===== src/rtl/rhythm_pkg.sv =====
// Shared grade encoding, seven-segment display codes and FSM state type.
// Latency: n/a (constants and types only).
// Backpressure: n/a.
package rhythm_pkg;

    // Grade encoding, ordered so that a larger value is a better grade.
    localparam logic [2:0] GRADE_F  = 3'd0;
    localparam logic [2:0] GRADE_C  = 3'd1;
    localparam logic [2:0] GRADE_B  = 3'd2;
    localparam logic [2:0] GRADE_A  = 3'd3;
    localparam logic [2:0] GRADE_S  = 3'd4;
    localparam logic [2:0] GRADE_SS = 3'd5;

    // Seven-segment character codes understood by the HEX decoders.
    localparam logic [3:0] SEG_5     = 4'd5;
    localparam logic [3:0] SEG_A     = 4'd10;
    localparam logic [3:0] SEG_B     = 4'd11;
    localparam logic [3:0] SEG_C     = 4'd12;
    localparam logic [3:0] SEG_F     = 4'd13;
    localparam logic [3:0] SEG_BLANK = 4'd14;

    typedef enum logic [1:0] {
        ST_IDLE,
        ST_LIVE,
        ST_REVEAL,
        ST_HOLD
    } state_t;

endpackage


===== src/rtl/grade_classify.sv =====
// Maps a score onto a grade using descending unsigned thresholds.
// Latency: combinational, zero cycles.
// Backpressure: none; output follows inputs continuously.
// Ports: score and the five thresholds (all SCORE_W wide) in, 3-bit grade out.
module grade_classify
    import rhythm_pkg::*;
#(
    parameter int unsigned SCORE_W = 20
) (
    input  logic [SCORE_W-1:0] score,
    input  logic [SCORE_W-1:0] max_score,
    input  logic [SCORE_W-1:0] t_s,
    input  logic [SCORE_W-1:0] t_a,
    input  logic [SCORE_W-1:0] t_b,
    input  logic [SCORE_W-1:0] t_c,
    output logic [2:0]         grade
);

    always_comb begin
        grade = GRADE_F;
        if (score >= max_score)  grade = GRADE_SS;
        else if (score >= t_s)   grade = GRADE_S;
        else if (score >= t_a)   grade = GRADE_A;
        else if (score >= t_b)   grade = GRADE_B;
        else if (score >= t_c)   grade = GRADE_C;
    end

endmodule


===== src/rtl/rating_display_ctrl.sv =====
// Rating display controller: live grade, blinking end-of-song reveal, best grade tracking.
// Latency: every output registered; a sampled score shows on grade/display one cycle later.
// Backpressure: none; score_valid/song_start/song_end are strobes acted on the cycle they arrive.
// Ports: clk, resetn (sync, active-low); score/score_valid/song_start/song_end in;
//        rating_hi/rating_lo (HEX5/HEX4 codes), grade, best_grade, final_valid, new_best out.
module rating_display_ctrl
    import rhythm_pkg::*;
#(
    parameter int unsigned SCORE_W       = 20,
    parameter int unsigned MAX_SCORE     = 1000000,
    parameter int unsigned T_S           = 900000,
    parameter int unsigned T_A           = 850000,
    parameter int unsigned T_B           = 800000,
    parameter int unsigned T_C           = 700000,
    parameter int unsigned BLINK_HALF    = 12500000,
    parameter int unsigned BLINK_TOGGLES = 6
) (
    input  logic               clk,
    input  logic               resetn,
    input  logic [SCORE_W-1:0] score,
    input  logic               score_valid,
    input  logic               song_start,
    input  logic               song_end,
    output logic [3:0]         rating_hi,
    output logic [3:0]         rating_lo,
    output logic [2:0]         grade,
    output logic [2:0]         best_grade,
    output logic               final_valid,
    output logic               new_best
);

    localparam int unsigned CNT_W = (BLINK_HALF > 1) ? $clog2(BLINK_HALF) : 1;
    localparam int unsigned PH_W  = (BLINK_TOGGLES > 1) ? $clog2(BLINK_TOGGLES) : 1;
    localparam logic [CNT_W-1:0] LAST_CNT   = CNT_W'(BLINK_HALF - 1);
    localparam logic [PH_W-1:0]  LAST_PHASE = PH_W'(BLINK_TOGGLES - 1);

    state_t            state;
    logic [CNT_W-1:0]  blink_cnt;
    logic [PH_W-1:0]   phase;
    logic [2:0]        live_grade;
    logic [2:0]        final_grade;

    grade_classify #(
        .SCORE_W (SCORE_W)
    ) u_classify (
        .score     (score),
        .max_score (SCORE_W'(MAX_SCORE)),
        .t_s       (SCORE_W'(T_S)),
        .t_a       (SCORE_W'(T_A)),
        .t_b       (SCORE_W'(T_B)),
        .t_c       (SCORE_W'(T_C)),
        .grade     (live_grade)
    );

    // A score arriving together with song_end is the last word on the result.
    assign final_grade = score_valid ? live_grade : grade;

    // {hi, lo} display pair for a grade; only SS uses the left digit.
    function automatic logic [7:0] grade_code(input logic [2:0] g);
        case (g)
            GRADE_SS: grade_code = {SEG_5,     SEG_5};
            GRADE_S:  grade_code = {SEG_BLANK, SEG_5};
            GRADE_A:  grade_code = {SEG_BLANK, SEG_A};
            GRADE_B:  grade_code = {SEG_BLANK, SEG_B};
            GRADE_C:  grade_code = {SEG_BLANK, SEG_C};
            default:  grade_code = {SEG_BLANK, SEG_F};
        endcase
    endfunction

    always_ff @(posedge clk) begin
        if (!resetn) begin
            state       <= ST_IDLE;
            rating_hi   <= SEG_BLANK;
            rating_lo   <= SEG_BLANK;
            grade       <= GRADE_F;
            best_grade  <= GRADE_F;
            final_valid <= 1'b0;
            new_best    <= 1'b0;
            blink_cnt   <= '0;
            phase       <= '0;
        end else begin
            new_best <= 1'b0;
            // song_start restarts a song from any state and beats song_end.
            if (song_start) begin
                state                  <= ST_LIVE;
                grade                  <= GRADE_F;
                {rating_hi, rating_lo} <= {SEG_BLANK, SEG_F};
                final_valid            <= 1'b0;
                blink_cnt              <= '0;
                phase                  <= '0;
            end else begin
                case (state)
                    ST_LIVE: begin
                        if (song_end) begin
                            state                  <= ST_REVEAL;
                            grade                  <= final_grade;
                            {rating_hi, rating_lo} <= {SEG_BLANK, SEG_BLANK};
                            blink_cnt              <= '0;
                            phase                  <= '0;
                        end else if (score_valid) begin
                            grade                  <= live_grade;
                            {rating_hi, rating_lo} <= grade_code(live_grade);
                        end
                    end
                    ST_REVEAL: begin
                        if (blink_cnt == LAST_CNT) begin
                            blink_cnt <= '0;
                            if (phase == LAST_PHASE) begin
                                state                  <= ST_HOLD;
                                {rating_hi, rating_lo} <= grade_code(grade);
                                final_valid            <= 1'b1;
                                phase                  <= '0;
                                if (grade > best_grade) begin
                                    best_grade <= grade;
                                    new_best   <= 1'b1;
                                end
                            end else begin
                                phase <= phase + 1'b1;
                                // Even phases are blank, odd phases show the grade.
                                if (phase[0])
                                    {rating_hi, rating_lo} <= {SEG_BLANK, SEG_BLANK};
                                else
                                    {rating_hi, rating_lo} <= grade_code(grade);
                            end
                        end else begin
                            blink_cnt <= blink_cnt + 1'b1;
                        end
                    end
                    default: begin
                        // IDLE and HOLD only react to song_start, handled above.
                    end
                endcase
            end
        end
    end

endmodule


===== config.mk =====
export PLATFORM = asap7
export DESIGN_NAME = rating_display_ctrl
export DESIGN_NICKNAME = d
export VERILOG_FILES = /design/src/rtl/rhythm_pkg.sv /design/src/rtl/grade_classify.sv /design/src/rtl/rating_display_ctrl.sv
export SDC_FILE = /design/constraint.sdc
export NUM_CORES = 1
export LEC_CHECK = 0
export ABC_AREA = 1
export BUFFER_PORTS_ARGS = -buffer_cell BUFx2_ASAP7_75t_R
export CELL_PAD_IN_SITES_DETAIL_PLACEMENT = 2
export CELL_PAD_IN_SITES_GLOBAL_PLACEMENT = 2
export CORE_ASPECT_RATIO = 0.8
export CORE_MARGIN = 1.5
export CORE_UTILIZATION = 38
export CORNER = BC
export CTS_CLUSTER_DIAMETER = 15
export DETAILED_ROUTE_END_ITERATION = 8
export GPL_TIMING_DRIVEN = 0
export PLACE_DENSITY_LB_ADDON = 0.1
export REMOVE_ABC_BUFFERS = 1
export SKIP_LAST_GASP = 1
export SYNTH_ARGS = -nofsm -noshare
export SYNTH_HDL_FRONTEND = slang
export SYNTH_HIERARCHICAL = 1
export SYNTH_MINIMUM_KEEP_SIZE = 0
export SYNTH_SLANG_ARGS = --single-unit

===== constraint.sdc =====
# times in ps, capacitances in fF
create_clock -name clk -period 289 [get_ports clk]
set_input_delay 43.35 -clock clk [delete_from_list [all_inputs] [get_ports clk]]
set_output_delay 43.35 -clock clk [all_outputs]
set_load 0.5 [all_outputs]

==> results of run 1 <==
## worst min-delay path by stage
stage	from	slack, ps	cells after the start	end
after floorplan	rating_lo[2]	34	1	rating_lo[2]
after global placement	rating_lo[3]	35	1	rating_lo[3]
after detailed placement	rating_lo[3]	35	1	rating_lo[3]
after CTS	resetn	12	2	rating_lo[1]
after global routing	resetn	13	2	rating_lo[1]
final	resetn	14	2	rating_lo[1]
## state kept, by name, indices dropped and copies added (netlist names)
register     cells
blink_cnt       24
rating_lo        4
best_grade       3
grade            3
phase            3
rating_hi        2
state            2
final_valid      1
new_best         1
## placed cells by master, fill, tap and decap left out, types with 33 or more instances in the layout
| cell | netlist | final |
|---|---|---|
| TIEHIx1 | 1 | 88 |
| BUFx2 | 5 | 41 |
| INVx1 | 123 | 123 |
| NAND2x1 | 125 | 125 |
| NOR2x1 | 115 | 115 |
| XOR2x2 | 33 | 33 |
| OAI21x1 | 40 | 40 |
| AOI21x1 | 54 | 54 |
| TIELOx1 | 1 | 109 |
| DFFHQNx1 | 43 | 43 |
## report_power, final
| part | internal (mW) | switching, mW |
|---|---|---|
| clock | 0.0737 | 0.0761 |
| sequential | 0.226 | 0.00210 |
| combinational | 0.126 | 0.190 |
## logic make-up (layout without fill, tap and decap cells)
kind of cell,after synthesis,after routing
compound gates,160,160
xor+xnor,70,70
fa+ha+maj,15,15
buf+inv,163,186
flops,43,43
other cells,2,197
simple gates,349,349
## routing by layer
| layer | track usage (%) | wire length, µm | up-vias |
|---|---|---|---|
| M7 | 0 | 0 | - |
| M2 | 15.56 | 796 | 3283 |
| M3 | 12.71 | 797 | 89 |
| M6 | 0 | 0 | 0 |
| M1 | - | - | 2700 |
| M4 | 1.116 | 60 | 23 |
| M5 | 1.142 | 33 | 0 |
## layout make-up
| class | instances | area, µm² | share of cell area [%] |
|---|---|---|---|
| Multi-Input combinational cell | 594 | 66.88 | 66.15 |
| Sequential cell | 43 | 12.54 | 12.40 |
| Tie cell | 197 | 8.617 | 8.523 |
| Inverter | 139 | 6.415 | 6.346 |
| Tap cell | 100 | 2.916 | 2.884 |
| Timing Repair Buffer | 39 | 2.843 | 2.812 |
| Clock buffer | 8 | 0.8894 | 0.8797 |
## worst max-delay path, cell delays in order (launching register included)
cell	delay, ps
DFFHQNx1	46
INVx2	14
NOR2x2	32
INVx2	30
NAND2x2	35
INVx3	30
NOR2x1	22
AND2x2	21
NOR2x1	10
NOR3x1	8
==> results by group, run 1 <==
Setup path
  – WP data required: approximately 320 ps
  – Crit path launch type: flop
  – Setup crit end kind: flop
  – Crit Reg-Reg Startpoint: state[0]
  – R2R depth: 9
  – Worst Setup SP: state[0]
  – Critical-path maximum fanout: 16
  – Type of the worst setup path: reg2reg
  – Reg-to-reg setup timing slack: around 24 ps
  – R2r endpoint: blink_cnt[11]
  – Crit path to: blink_cnt[11]
  – Arr. time, crit path: approximately 300 ps

Die
  – Die width: roughly 20 µm
  – Rows: 50
  – Initial Utilization: between 30% and 40%
  – DIE AREA: 335.2 µm²
  – # IOs: slightly above 40
  – Core area: ~230 µm²
  – Chip Height: approximately 17 µm

Clock tree
  – Clk root buf: BUFx4
  – Clk pin slew, worst setup/hold paths: ~18 ps
  – Post_cts resized: 0
  – Clk buf depth: 2
  – Skew-Pair Late Insertion Delay: 43 ps
  – CTS tree: built
  – Postcts setup bufs: 0
  – # clock sinks: 43
  – Cts hold-fix bufs: 0
  – Htree depth: 2
  – Number of buffers created by CTS: 5

Final layout
  – Number of diodes: 0
  – # nets final: between 1000 and 1500
  – Area grow syn2layout: 13.77%
  – Share of layout cells above drive strength 1: 20.59%
  – Final instance area: about 100 µm²
  – Layout Cells excl Fill: 1120
  – Fillers: around 1800
  – Core Util, Final: a little over two fifths

Timing
  – Final slew viol count: 0
  – Fmax: around 3800 MHz
  – Final worst setup slack: 23.59 ps
  – Hold Vio Cnt, Final: 0
  – Hold slack final: about 14 ps
  – Post-layout min period: between 200 and 300 ps
  – Setup TNS: 0 ps
  – Worst Tran Pin Value: approximately 120 ps
  – RSZ-0062 raised after global routing: false
  – Final setup viols: 0
  – Layout Skew: roughly 2.5 ps
  – Slew Limit Headroom: between 60% and 70%
  – Tcrit/Tclk final: 91.84%

Power and ir drop
  – Total leakage power: just under 60 nW
  – Power Density: 6868 nW/µm²
  – Maximum vdd drop: roughly 2.1 mV
  – Final Total Pwr: between 600 and 700 µW

Yosys
  – Synth area leader: DFFHQNx1
  – Main combinational cell family by area after synthesis: simple AND/OR/NAND/NOR gates
  – Post-synthesis xor/xnor area fraction: a little over an eighth
  – Top FF cell, synth: DFFHQNx1
  – Compound-cell area share of the yosys netlist: between 20% and 30%
  – Synth top cells by count: NAND2x1 (125), INVx1 (123), NOR2x1 (115), AOI21x1 (54), DFFHQNx1 (43)
  – Synthesized area: ~89 µm²
  – Register area share after synthesis: between 10% and 20%
  – Share of the synthesized area in the top cell type: between 10% and 20%
  – Synth area leaders: DFFHQNx1 (14%), NAND2x1 (12%), NOR2x1 (11%), AOI21x1 (7.1%), INVx1 (6.1%)
  – Synth Instances: 802
  – Asr flop ratio synth: 0%
  – Unique masters post-synth: between 40 and 50
  – Post-synthesis adder-cell area fraction: approximately 2.2%
  – Syn avg cell area: around 0.11 µm²
  – Simple-gate share of the synthesized area: between 30 and 40%
  – Post-synthesis register bit count: 43
  – Most common cell in the synthesized netlist: NAND2x1
  – Yosys Warn Count: 33

Placement
  – DP Area: 100.2 µm²
  – GPL Wtd Cong: between 0.5 and 0.6
  – Post-DP HPWL: 1478 µm
  – Worst slack, placed: -17.36 ps
  – Placed insts: approximately 1100
  – PortBufs: 39

Route
  – Via density: approximately 5.4
  – 1st-pass router iterations: 3
  – Routed len/inst: roughly 1.5 µm
  – Initial drt markers: 68
  – Wirelength, routed: ~1700 µm
  – Detail Route Antenna Nets: 0
  – Number of vias in the routed layout: 6095
  – DRC: 0

Status
  – Status: finished clean

GRT
  – Remaining global-route overflow: 0
  – Vias in the first global route: 6123
  – Largest net degree at the start of global routing: 19
  – Gr usage total: 6.334%
  – First-pass GRT wire length: ~2800 µm

Run
  – Max-Cap Viols: 0

Worst hold path
  – Hold WC Path Type: in2reg
Power figures use the tool's default switching activity.
==> run 2, diff against run 1 <==
--- a/config.mk
+++ b/config.mk
@@ -5,7 +5,6 @@
 export SDC_FILE = /design/constraint.sdc
 export NUM_CORES = 1
 export LEC_CHECK = 0
-export ABC_AREA = 1
 export BUFFER_PORTS_ARGS = -buffer_cell BUFx2_ASAP7_75t_R
 export CELL_PAD_IN_SITES_DETAIL_PLACEMENT = 2
 export CELL_PAD_IN_SITES_GLOBAL_PLACEMENT = 2
==> results by group, run 2 <==
Clock tree
  – # clock sinks: 43 (unchanged)
  – Cts hold-fix bufs: 0 (unchanged)
  – Number of buffers created by CTS: 5 (unchanged)
  – Skew-Pair Late Insertion Delay: 44 ps (about the same)
  – Clk buf depth: 2 (unchanged)
  – Htree depth: 2 (unchanged)
  – CTS tree: built
  – Clk root buf: BUFx4
  – Clk pin slew, worst setup/hold paths: 18 ps (about the same)

Die
  – Core area: 194.5 µm² (-16%)
  – Rows: 46 (-8.0%)
  – Die width: 18.68 µm (-7.0%)
  – Initial Utilization: 38.45% (-0.13 points)
  – DIE AREA: 290.5 µm² (-13%)
  – Chip Height: 15.55 µm (-6.8%)
  – # IOs: 41 (unchanged)

Final layout
  – Number of diodes: 0 (unchanged)
  – Most common cell after layout, fill and taps aside: INVx1
  – Number of flip-flops in the largest register: 24 (unchanged)
  – # nets final: 868 (-17%)
  – Most frequent cells in the layout: INVx1 (116), TIELOx1 (111), TIEHIx1 (85), XNOR2x2 (49), DFFHQNx1 (43)
  – Share of layout cells above drive strength 1: 29.62% (+9.0 points)
  – Area grow syn2layout: 16.20%
  – Reg with most FFs: blink_cnt
  – Largest regs: blink_cnt: 24 flops, rating_lo: 4 flops

Status
  – Status: finished clean

Placement
  – Worst slack, placed: -60.71 ps (-43.35 ps)
  – GPL Wtd Cong: 0.5548 (+3.0%)
  – Post-DP HPWL: 1444 µm (-2.3%)
  – PortBufs: 39 (unchanged)

Setup path
  – R2r endpoint: blink_cnt[23]
  – Reg-to-reg setup timing slack: 36 ps (+13 ps)
  – WP data required: 321 ps (about the same)
  – Critical-path maximum fanout: 11 (-5)
  – Crit Reg-Reg Startpoint: state[1]
  – Arr. time, crit path: 316 ps (+18 ps)
  – R2R depth: 5 (-4)
  – Crit path launch type: input pin
  – Setup crit end kind: flop
  – Type of the worst setup path: in2reg

Route
  – 1st-pass router iterations: 4 (+1)
  – Detail Route Antenna Nets: 0 (unchanged)
  – DRC: 0 (unchanged)
  – Wirelength, routed: 1764 µm (+4.5%)
  – Via density: 6.406 (+18%)
  – Initial drt markers: 108 (+59%)
  – Routed len/inst: 1.885 µm (+25%)
  – Number of vias in the routed layout: 5996 (-1.6%)

Yosys
  – Yosys Warn Count: 33 (unchanged)
  – Synth area leaders: DFFHQNx1 (17%), XNOR2x2 (11%), INVx1 (6.9%), OA211x2 (5.1%), MAJx2 (4.7%)
  – Post-synthesis register bit count: 43 (unchanged)
  – Synth top cells by count: INVx1 (118), XNOR2x2 (49), DFFHQNx1 (43), OA211x2 (33), OA21x2 (30)
  – Synth area leader: DFFHQNx1
  – Register area share after synthesis: 16.77% (+2.7 points)
  – Top FF cell, synth: DFFHQNx1
  – Synth Instances: 638 (-20%)
  – Synthesized area: 74.78 µm² (-16%)
  – Syn avg cell area: 0.1172 µm² (+5.8%)
  – Unique masters post-synth: 50 (+22%)
  – Most common cell in the synthesized netlist: INVx1
  – Share of the synthesized area in the top cell type: 16.77% (+2.7 points)
  – Asr flop ratio synth: 0% (unchanged)

GRT
  – Remaining global-route overflow: 0 (unchanged)
  – Vias in the first global route: 6021 (-1.7%)
  – Gr usage total: 7.377% (+1.0 points)
  – Largest net degree at the start of global routing: 26 (+7)
  – First-pass GRT wire length: 2868 µm (+1.1%)

Worst hold path
  – Hold Path End: rating_lo[1]
  – Hold WC Path Type: in2reg
  – Hold wc startpoint: resetn
  – Hold Path Cell Cnt: 2 (unchanged)

Timing
  – Tcrit/Tclk final: 98.11% (+6.3 points)
  – Slew Limit Headroom: 62.50% (+1.2 points)
  – Setup TNS: 0 ps (unchanged)
  – Final worst setup slack: 5.471 ps (-18.12 ps)
  – RSZ-0062 raised after global routing: false
  – Worst Tran Pin Value: 120.0 ps (-3.994 ps)
  – Fmax: 3527 MHz (-6.4%)
  – Final slew viol count: 0 (unchanged)
  – Post-layout min period: 283.5 ps (+18.12 ps)
  – Final setup viols: 0 (unchanged)
  – Hold Vio Cnt, Final: 0 (unchanged)
  – Layout Skew: 3.445 ps (+0.9119 ps)

Run
  – Max-Cap Viols: 0 (unchanged)

Power and ir drop
  – Total leakage power: 50.74 nW (-15%)
  – Power Density: 7853 nW/µm² (+14%)
  – Maximum vdd drop: 3.163 mV (+49%)
run 2: changes by cell type after synthesis, moves of 24 or more:
cell | before | now
XOR2x2 | 33 | 5
OAI21x1 | 40 | 14
NAND2x1 | 125 | 24
AOI21x1 | 54 | 5
XOR2x1 | 24 | 0
NOR2x1 | 115 | 18
OA211x2 | 9 | 33
XNOR2x2 | 10 | 49
run 2: final cells by class:
cell class	instances	area [µm²]
Fill cell	1429	107.6
Multi-Input combinational cell	435	53.39
Sequential cell	43	12.54
Tie cell	196	8.573
Inverter	123	5.482
Timing Repair Buffer	39	2.974
Tap cell	92	2.683
Clock buffer	8	1.254
run 2: layer usage:
metal | up-vias | share of wire [%] | routed length [µm] | GRT usage (%)
M6 | 0 | 0 | 0 | 0
M1 | 2455 | - | - | -
M3 | 163 | 49 | 872 | 15.32
M2 | 3362 | 45 | 800 | 17.97
M5 | 0 | 1.1 | 20 | 1.063
M4 | 16 | 4.0 | 71 | 1.051
M7 | - | 0 | 0 | 0
run 2: critical path, cell delays in order:
cell and delay [ps]:
BUFx6f 14, XNOR2x2 26, OA211x2 28, AO221x1 24, AO22x2 21, AO21x1 18
AO221x1 25, OR2x6 22, NOR2x2 12, INVx2 6, AND2x2 14, AO33x2 30
OA31x2 20, OAI21x1 7
run 2: stage by stage:
| stage | power (mW) | utilization, % | cell area, µm² | hold WS (ps) | instances |
|---|---|---|---|---|---|
| final | 0.6824 | 44.68 | 86.90 | 14.94 | 936 |
| after global routing | 0.7040 | 44.68 | 86.90 | 13.09 | 936 |
| after CTS | 0.6798 | 44.62 | 86.78 | 13.67 | 936 |
| after detailed placement | 0.4917 | 43.94 | 85.47 | 36.54 | 928 |
| after global placement | 0.4879 | 43.94 | 85.47 | 34.82 | 928 |
| after floorplan | 0.4451 | - | 79.94 | 34.05 | 797 |
run 2: what timing repair did:
item	CTS	global route
setup buffers	0	0
pin swaps	0	4
resized for setup	3	6
setup endpoints to repair	4	4
cloned	0	0
endpoints found under the hold margin	0	0
run 2: logic make-up (layout without fill, tap and decap cells):
logic type | after synthesis | in the layout | synth area share, %
buffers and inverters | 158 | 170 | 11.74
other | 2 | 196 | 0.1170
flip-flops | 43 | 43 | 16.77
AND/OR/NAND/NOR | 159 | 159 | 21.35
AO/OA/AOI/OAI | 188 | 188 | 32.07
adder cells (fa/ha/maj) | 27 | 27 | 4.738
XOR/XNOR | 61 | 61 | 13.22
run 2: how the worst max path moves through the flow:
| stage | start | to | slack [ps] | depth (start not counted) |
|---|---|---|---|---|
| global placement | score[7] | rating_hi[0] | -58 | 14 |
| finish | score[7] | rating_hi[1] | 5 | 14 |
| detailed placement | score[7] | rating_hi[0] | -61 | 14 |
| global route | score[7] | rating_hi[1] | 0.4 | 14 |
| floorplan | score[7] | rating_hi[0] | -1 | 13 |
| CTS | score[6] | rating_hi[1] | -0.8 | 14 |
run 2: where the power goes:
part	switching (mW)	internal, mW
Sequential	0.00396	0.227
Clock	0.0802	0.115
Combinational	0.131	0.125
==> run 3, diff against run 2 <==
--- a/config.mk
+++ b/config.mk
@@ -10,7 +10,7 @@
 export CELL_PAD_IN_SITES_GLOBAL_PLACEMENT = 2
 export CORE_ASPECT_RATIO = 0.8
 export CORE_MARGIN = 1.5
-export CORE_UTILIZATION = 38
+export CORE_UTILIZATION = 30
 export CORNER = BC
 export CTS_CLUSTER_DIAMETER = 15
 export DETAILED_ROUTE_END_ITERATION = 8
==> constraint.sdc (replaced) <==
# times in ps, capacitances in fF
create_clock -name clk -period 289 [get_ports clk]
set_input_delay 14.45 -clock clk [delete_from_list [all_inputs] [get_ports clk]]
set_output_delay 14.45 -clock clk [all_outputs]
set_load 0.5 [all_outputs]
==> results by group, run 3 (synthesis gave the netlist of run 2 again) <==
Status
  – Status: finished clean

Power and ir drop
  – Reg power frac: 33.8% (about the same)
  – Maximum vdd drop: 2.935 mV (-7.2%)
  – Total leakage power: 50.74 nW (about the same)
  – Combinational share of power: 37.5% (about the same)
  – Sw Ratio: 31.70% (+0.15 points)
  – Psw: 216.9 µW (+0.73%)
  – Clock group share of total power: 28.7% (about the same)
  – Power Density: 7830 nW/µm² (-0.28%)
  – Internal: 467.3 µW (about the same)

Die
  – DIE AREA: 353.6 µm² (+22%)
  – Core area: 242.4 µm² (+25%)
  – Chip Height: 17.12 µm (+10%)
  – Initial Utilization: 30.85% (-7.6 points)
  – # IOs: 41 (unchanged)
  – Rows: 51 (+11%)
  – Die width: 20.65 µm (+11%)

Final layout
  – # nets final: 873 (+0.58%)
  – Number of flip-flops in the largest register: 24 (unchanged)
  – Most common cell after layout, fill and taps aside: INVx1
  – Reg with most FFs: blink_cnt
  – Most frequent cells in the layout: INVx1 (118), TIELOx1 (111), TIEHIx1 (85), XNOR2x2 (49), BUFx2 (45)
  – Largest regs: blink_cnt: 24 flops, rating_lo: 4 flops
  – Area grow syn2layout: 16.85%
  – Share of layout cells above drive strength 1: 29.68% (+0.061 points)
  – Layout Cells excl Fill: 951 (+1.6%)
  – Number of diodes: 0 (unchanged)

Setup path
  – Critical-path maximum fanout: 11 (unchanged)
  – Setup crit end kind: flop
  – WP data required: 326 ps (+4 ps)
  – Arr. time, crit path: 315 ps (about the same)
  – Type of the worst setup path: in2reg
  – Crit path launch type: input pin

Timing
  – Layout Skew: 3.382 ps (-0.06312 ps)
  – Tcrit/Tclk final: 96.21% (-1.9 points)
  – RSZ-0062 raised after global routing: false
  – Slew Limit Headroom: 62.11% (-0.39 points)
  – Final slew viol count: 0 (unchanged)
  – Post-layout min period: 278.0 ps (-5.496 ps)
  – Worst Tran Pin Value: 121.2 ps (+1.248 ps)
  – Hold Vio Cnt, Final: 0 (unchanged)
  – Fmax: 3597 MHz (+2.0%)
  – Final setup viols: 0 (unchanged)
  – Final worst setup slack: 10.97 ps (+5.496 ps)

Clock tree
  – Htree depth: 2 (unchanged)
  – Cts hold-fix bufs: 5 (+5)
  – Clk buf depth: 2 (unchanged)
  – # clock sinks: 43 (unchanged)
  – Post_cts resized: 0 (-3)
  – Skew-Pair Late Insertion Delay: 44 ps (about the same)
  – Number of buffers created by CTS: 5 (unchanged)
  – CTS tree: built
  – Postcts setup bufs: 0 (unchanged)
  – Clk root buf: BUFx4
  – Clk pin slew, worst setup/hold paths: 20 ps (+2 ps)

Route
  – 1st-pass router iterations: 3 (-1)
  – Via density: 6.339 (-1.1%)
  – Detail Route Antenna Nets: 0 (unchanged)
  – DRC: 0 (unchanged)
  – Initial drt markers: 123 (+14%)
  – Wirelength, routed: 1877 µm (+6.4%)
  – Number of vias in the routed layout: 6028 (+0.53%)
  – Routed len/inst: 1.974 µm (+4.7%)

GRT
  – Vias in the first global route: 5988 (-0.55%)
  – First-pass GRT wire length: 2990 µm (+4.3%)
  – Gr usage total: 6.367% (-1.0 points)
  – Remaining global-route overflow: 0 (unchanged)
  – Largest net degree at the start of global routing: 26 (unchanged)

Placement
  – Placed insts: 938 (+1.1%)
  – PortBufs: 39 (unchanged)
  – GPL Wtd Cong: 0.5261 (-5.2%)
  – Post-DP HPWL: 1511 µm (+4.7%)
  – Worst slack, placed: -34.07 ps (+26.64 ps)

Run
  – Max-Cap Viols: 0 (unchanged)

Worst hold path
  – Hold WC Path Type: in2reg
==> run 3: cell count changes in the layout (fill, tap and decap cells not counted), sizes merged <==
cell / change
BUF: +5
==> run 3: power by group through the flow <==
stage	Clock, mW	Sequential (mW)	Combinational [mW]
2_1_floorplan	0	0.240	0.205
3_3_place_gp	0	0.240	0.249
4_1_cts	0.200	0.231	0.254
6_report	0.196	0.231	0.257
3_5_place_dp	0	0.240	0.252
5_1_grt	0.207	0.231	0.271
==> run 3: worst max-delay path: stages <==
cell and delay, ps:
BUFx2 27, XNOR2x2 30, OA211x2 28, AO221x1 22, AO22x1 23, AO21x1 18, AO221x1 25, OR2x6 24
INVx1 14, NAND2x1 7, AO32x1 22, OR4x1 29, NAND3x1 12, BUFx2 15
==> run 3: worst paths after layout <==
kind              cells past startpoint      endpoint  slack, ps         start
setup / recovery                     14  rating_lo[1]         11      score[7]
hold / removal                        4      new_best          6    song_start
setup reg to reg                      6  rating_lo[1]         36  blink_cnt[0]
hold reg to reg                       1  rating_hi[1]         36  rating_hi[1]
==> run 3: final cells by class <==
class | count | area (µm²)
Clock buffer | 8 | 1.254
Tap cell | 102 | 2.974
Inverter | 123 | 5.453
Fill cell | 1590 | 155.0
Sequential cell | 43 | 12.54
Timing Repair Buffer | 44 | 3.208
Tie cell | 196 | 8.573
Multi-Input combinational cell | 435 | 53.38
==> run 3: through the flow <==
step	instance area (µm²)	total power, mW	hold WS, ps	util [%]	TNS [ps]
finish	87.38	0.6842	6.434	36.05	0
global route	87.38	0.7095	6.314	36.05	0
global placement	85.76	0.4888	32.73	35.38	-134.5
floorplan	79.94	0.4451	9.754	-	0
detailed placement	85.76	0.4924	33.08	35.38	-144.7
CTS	87.38	0.6854	5.764	36.05	0
==> run 3: layer usage <==
layer | share of wire (%) | routed length [µm] | up-vias | GRT usage (%)
M1 | - | - | 2467 | -
M2 | 49 | 925 | 3410 | 16.54
M3 | 46 | 870 | 135 | 12.54
M4 | 3.6 | 68 | 16 | 1.019
M5 | 0.64 | 12 | 0 | 0.5527
M6 | 0 | 0 | 0 | 0
M7 | 0 | 0 | - | 0
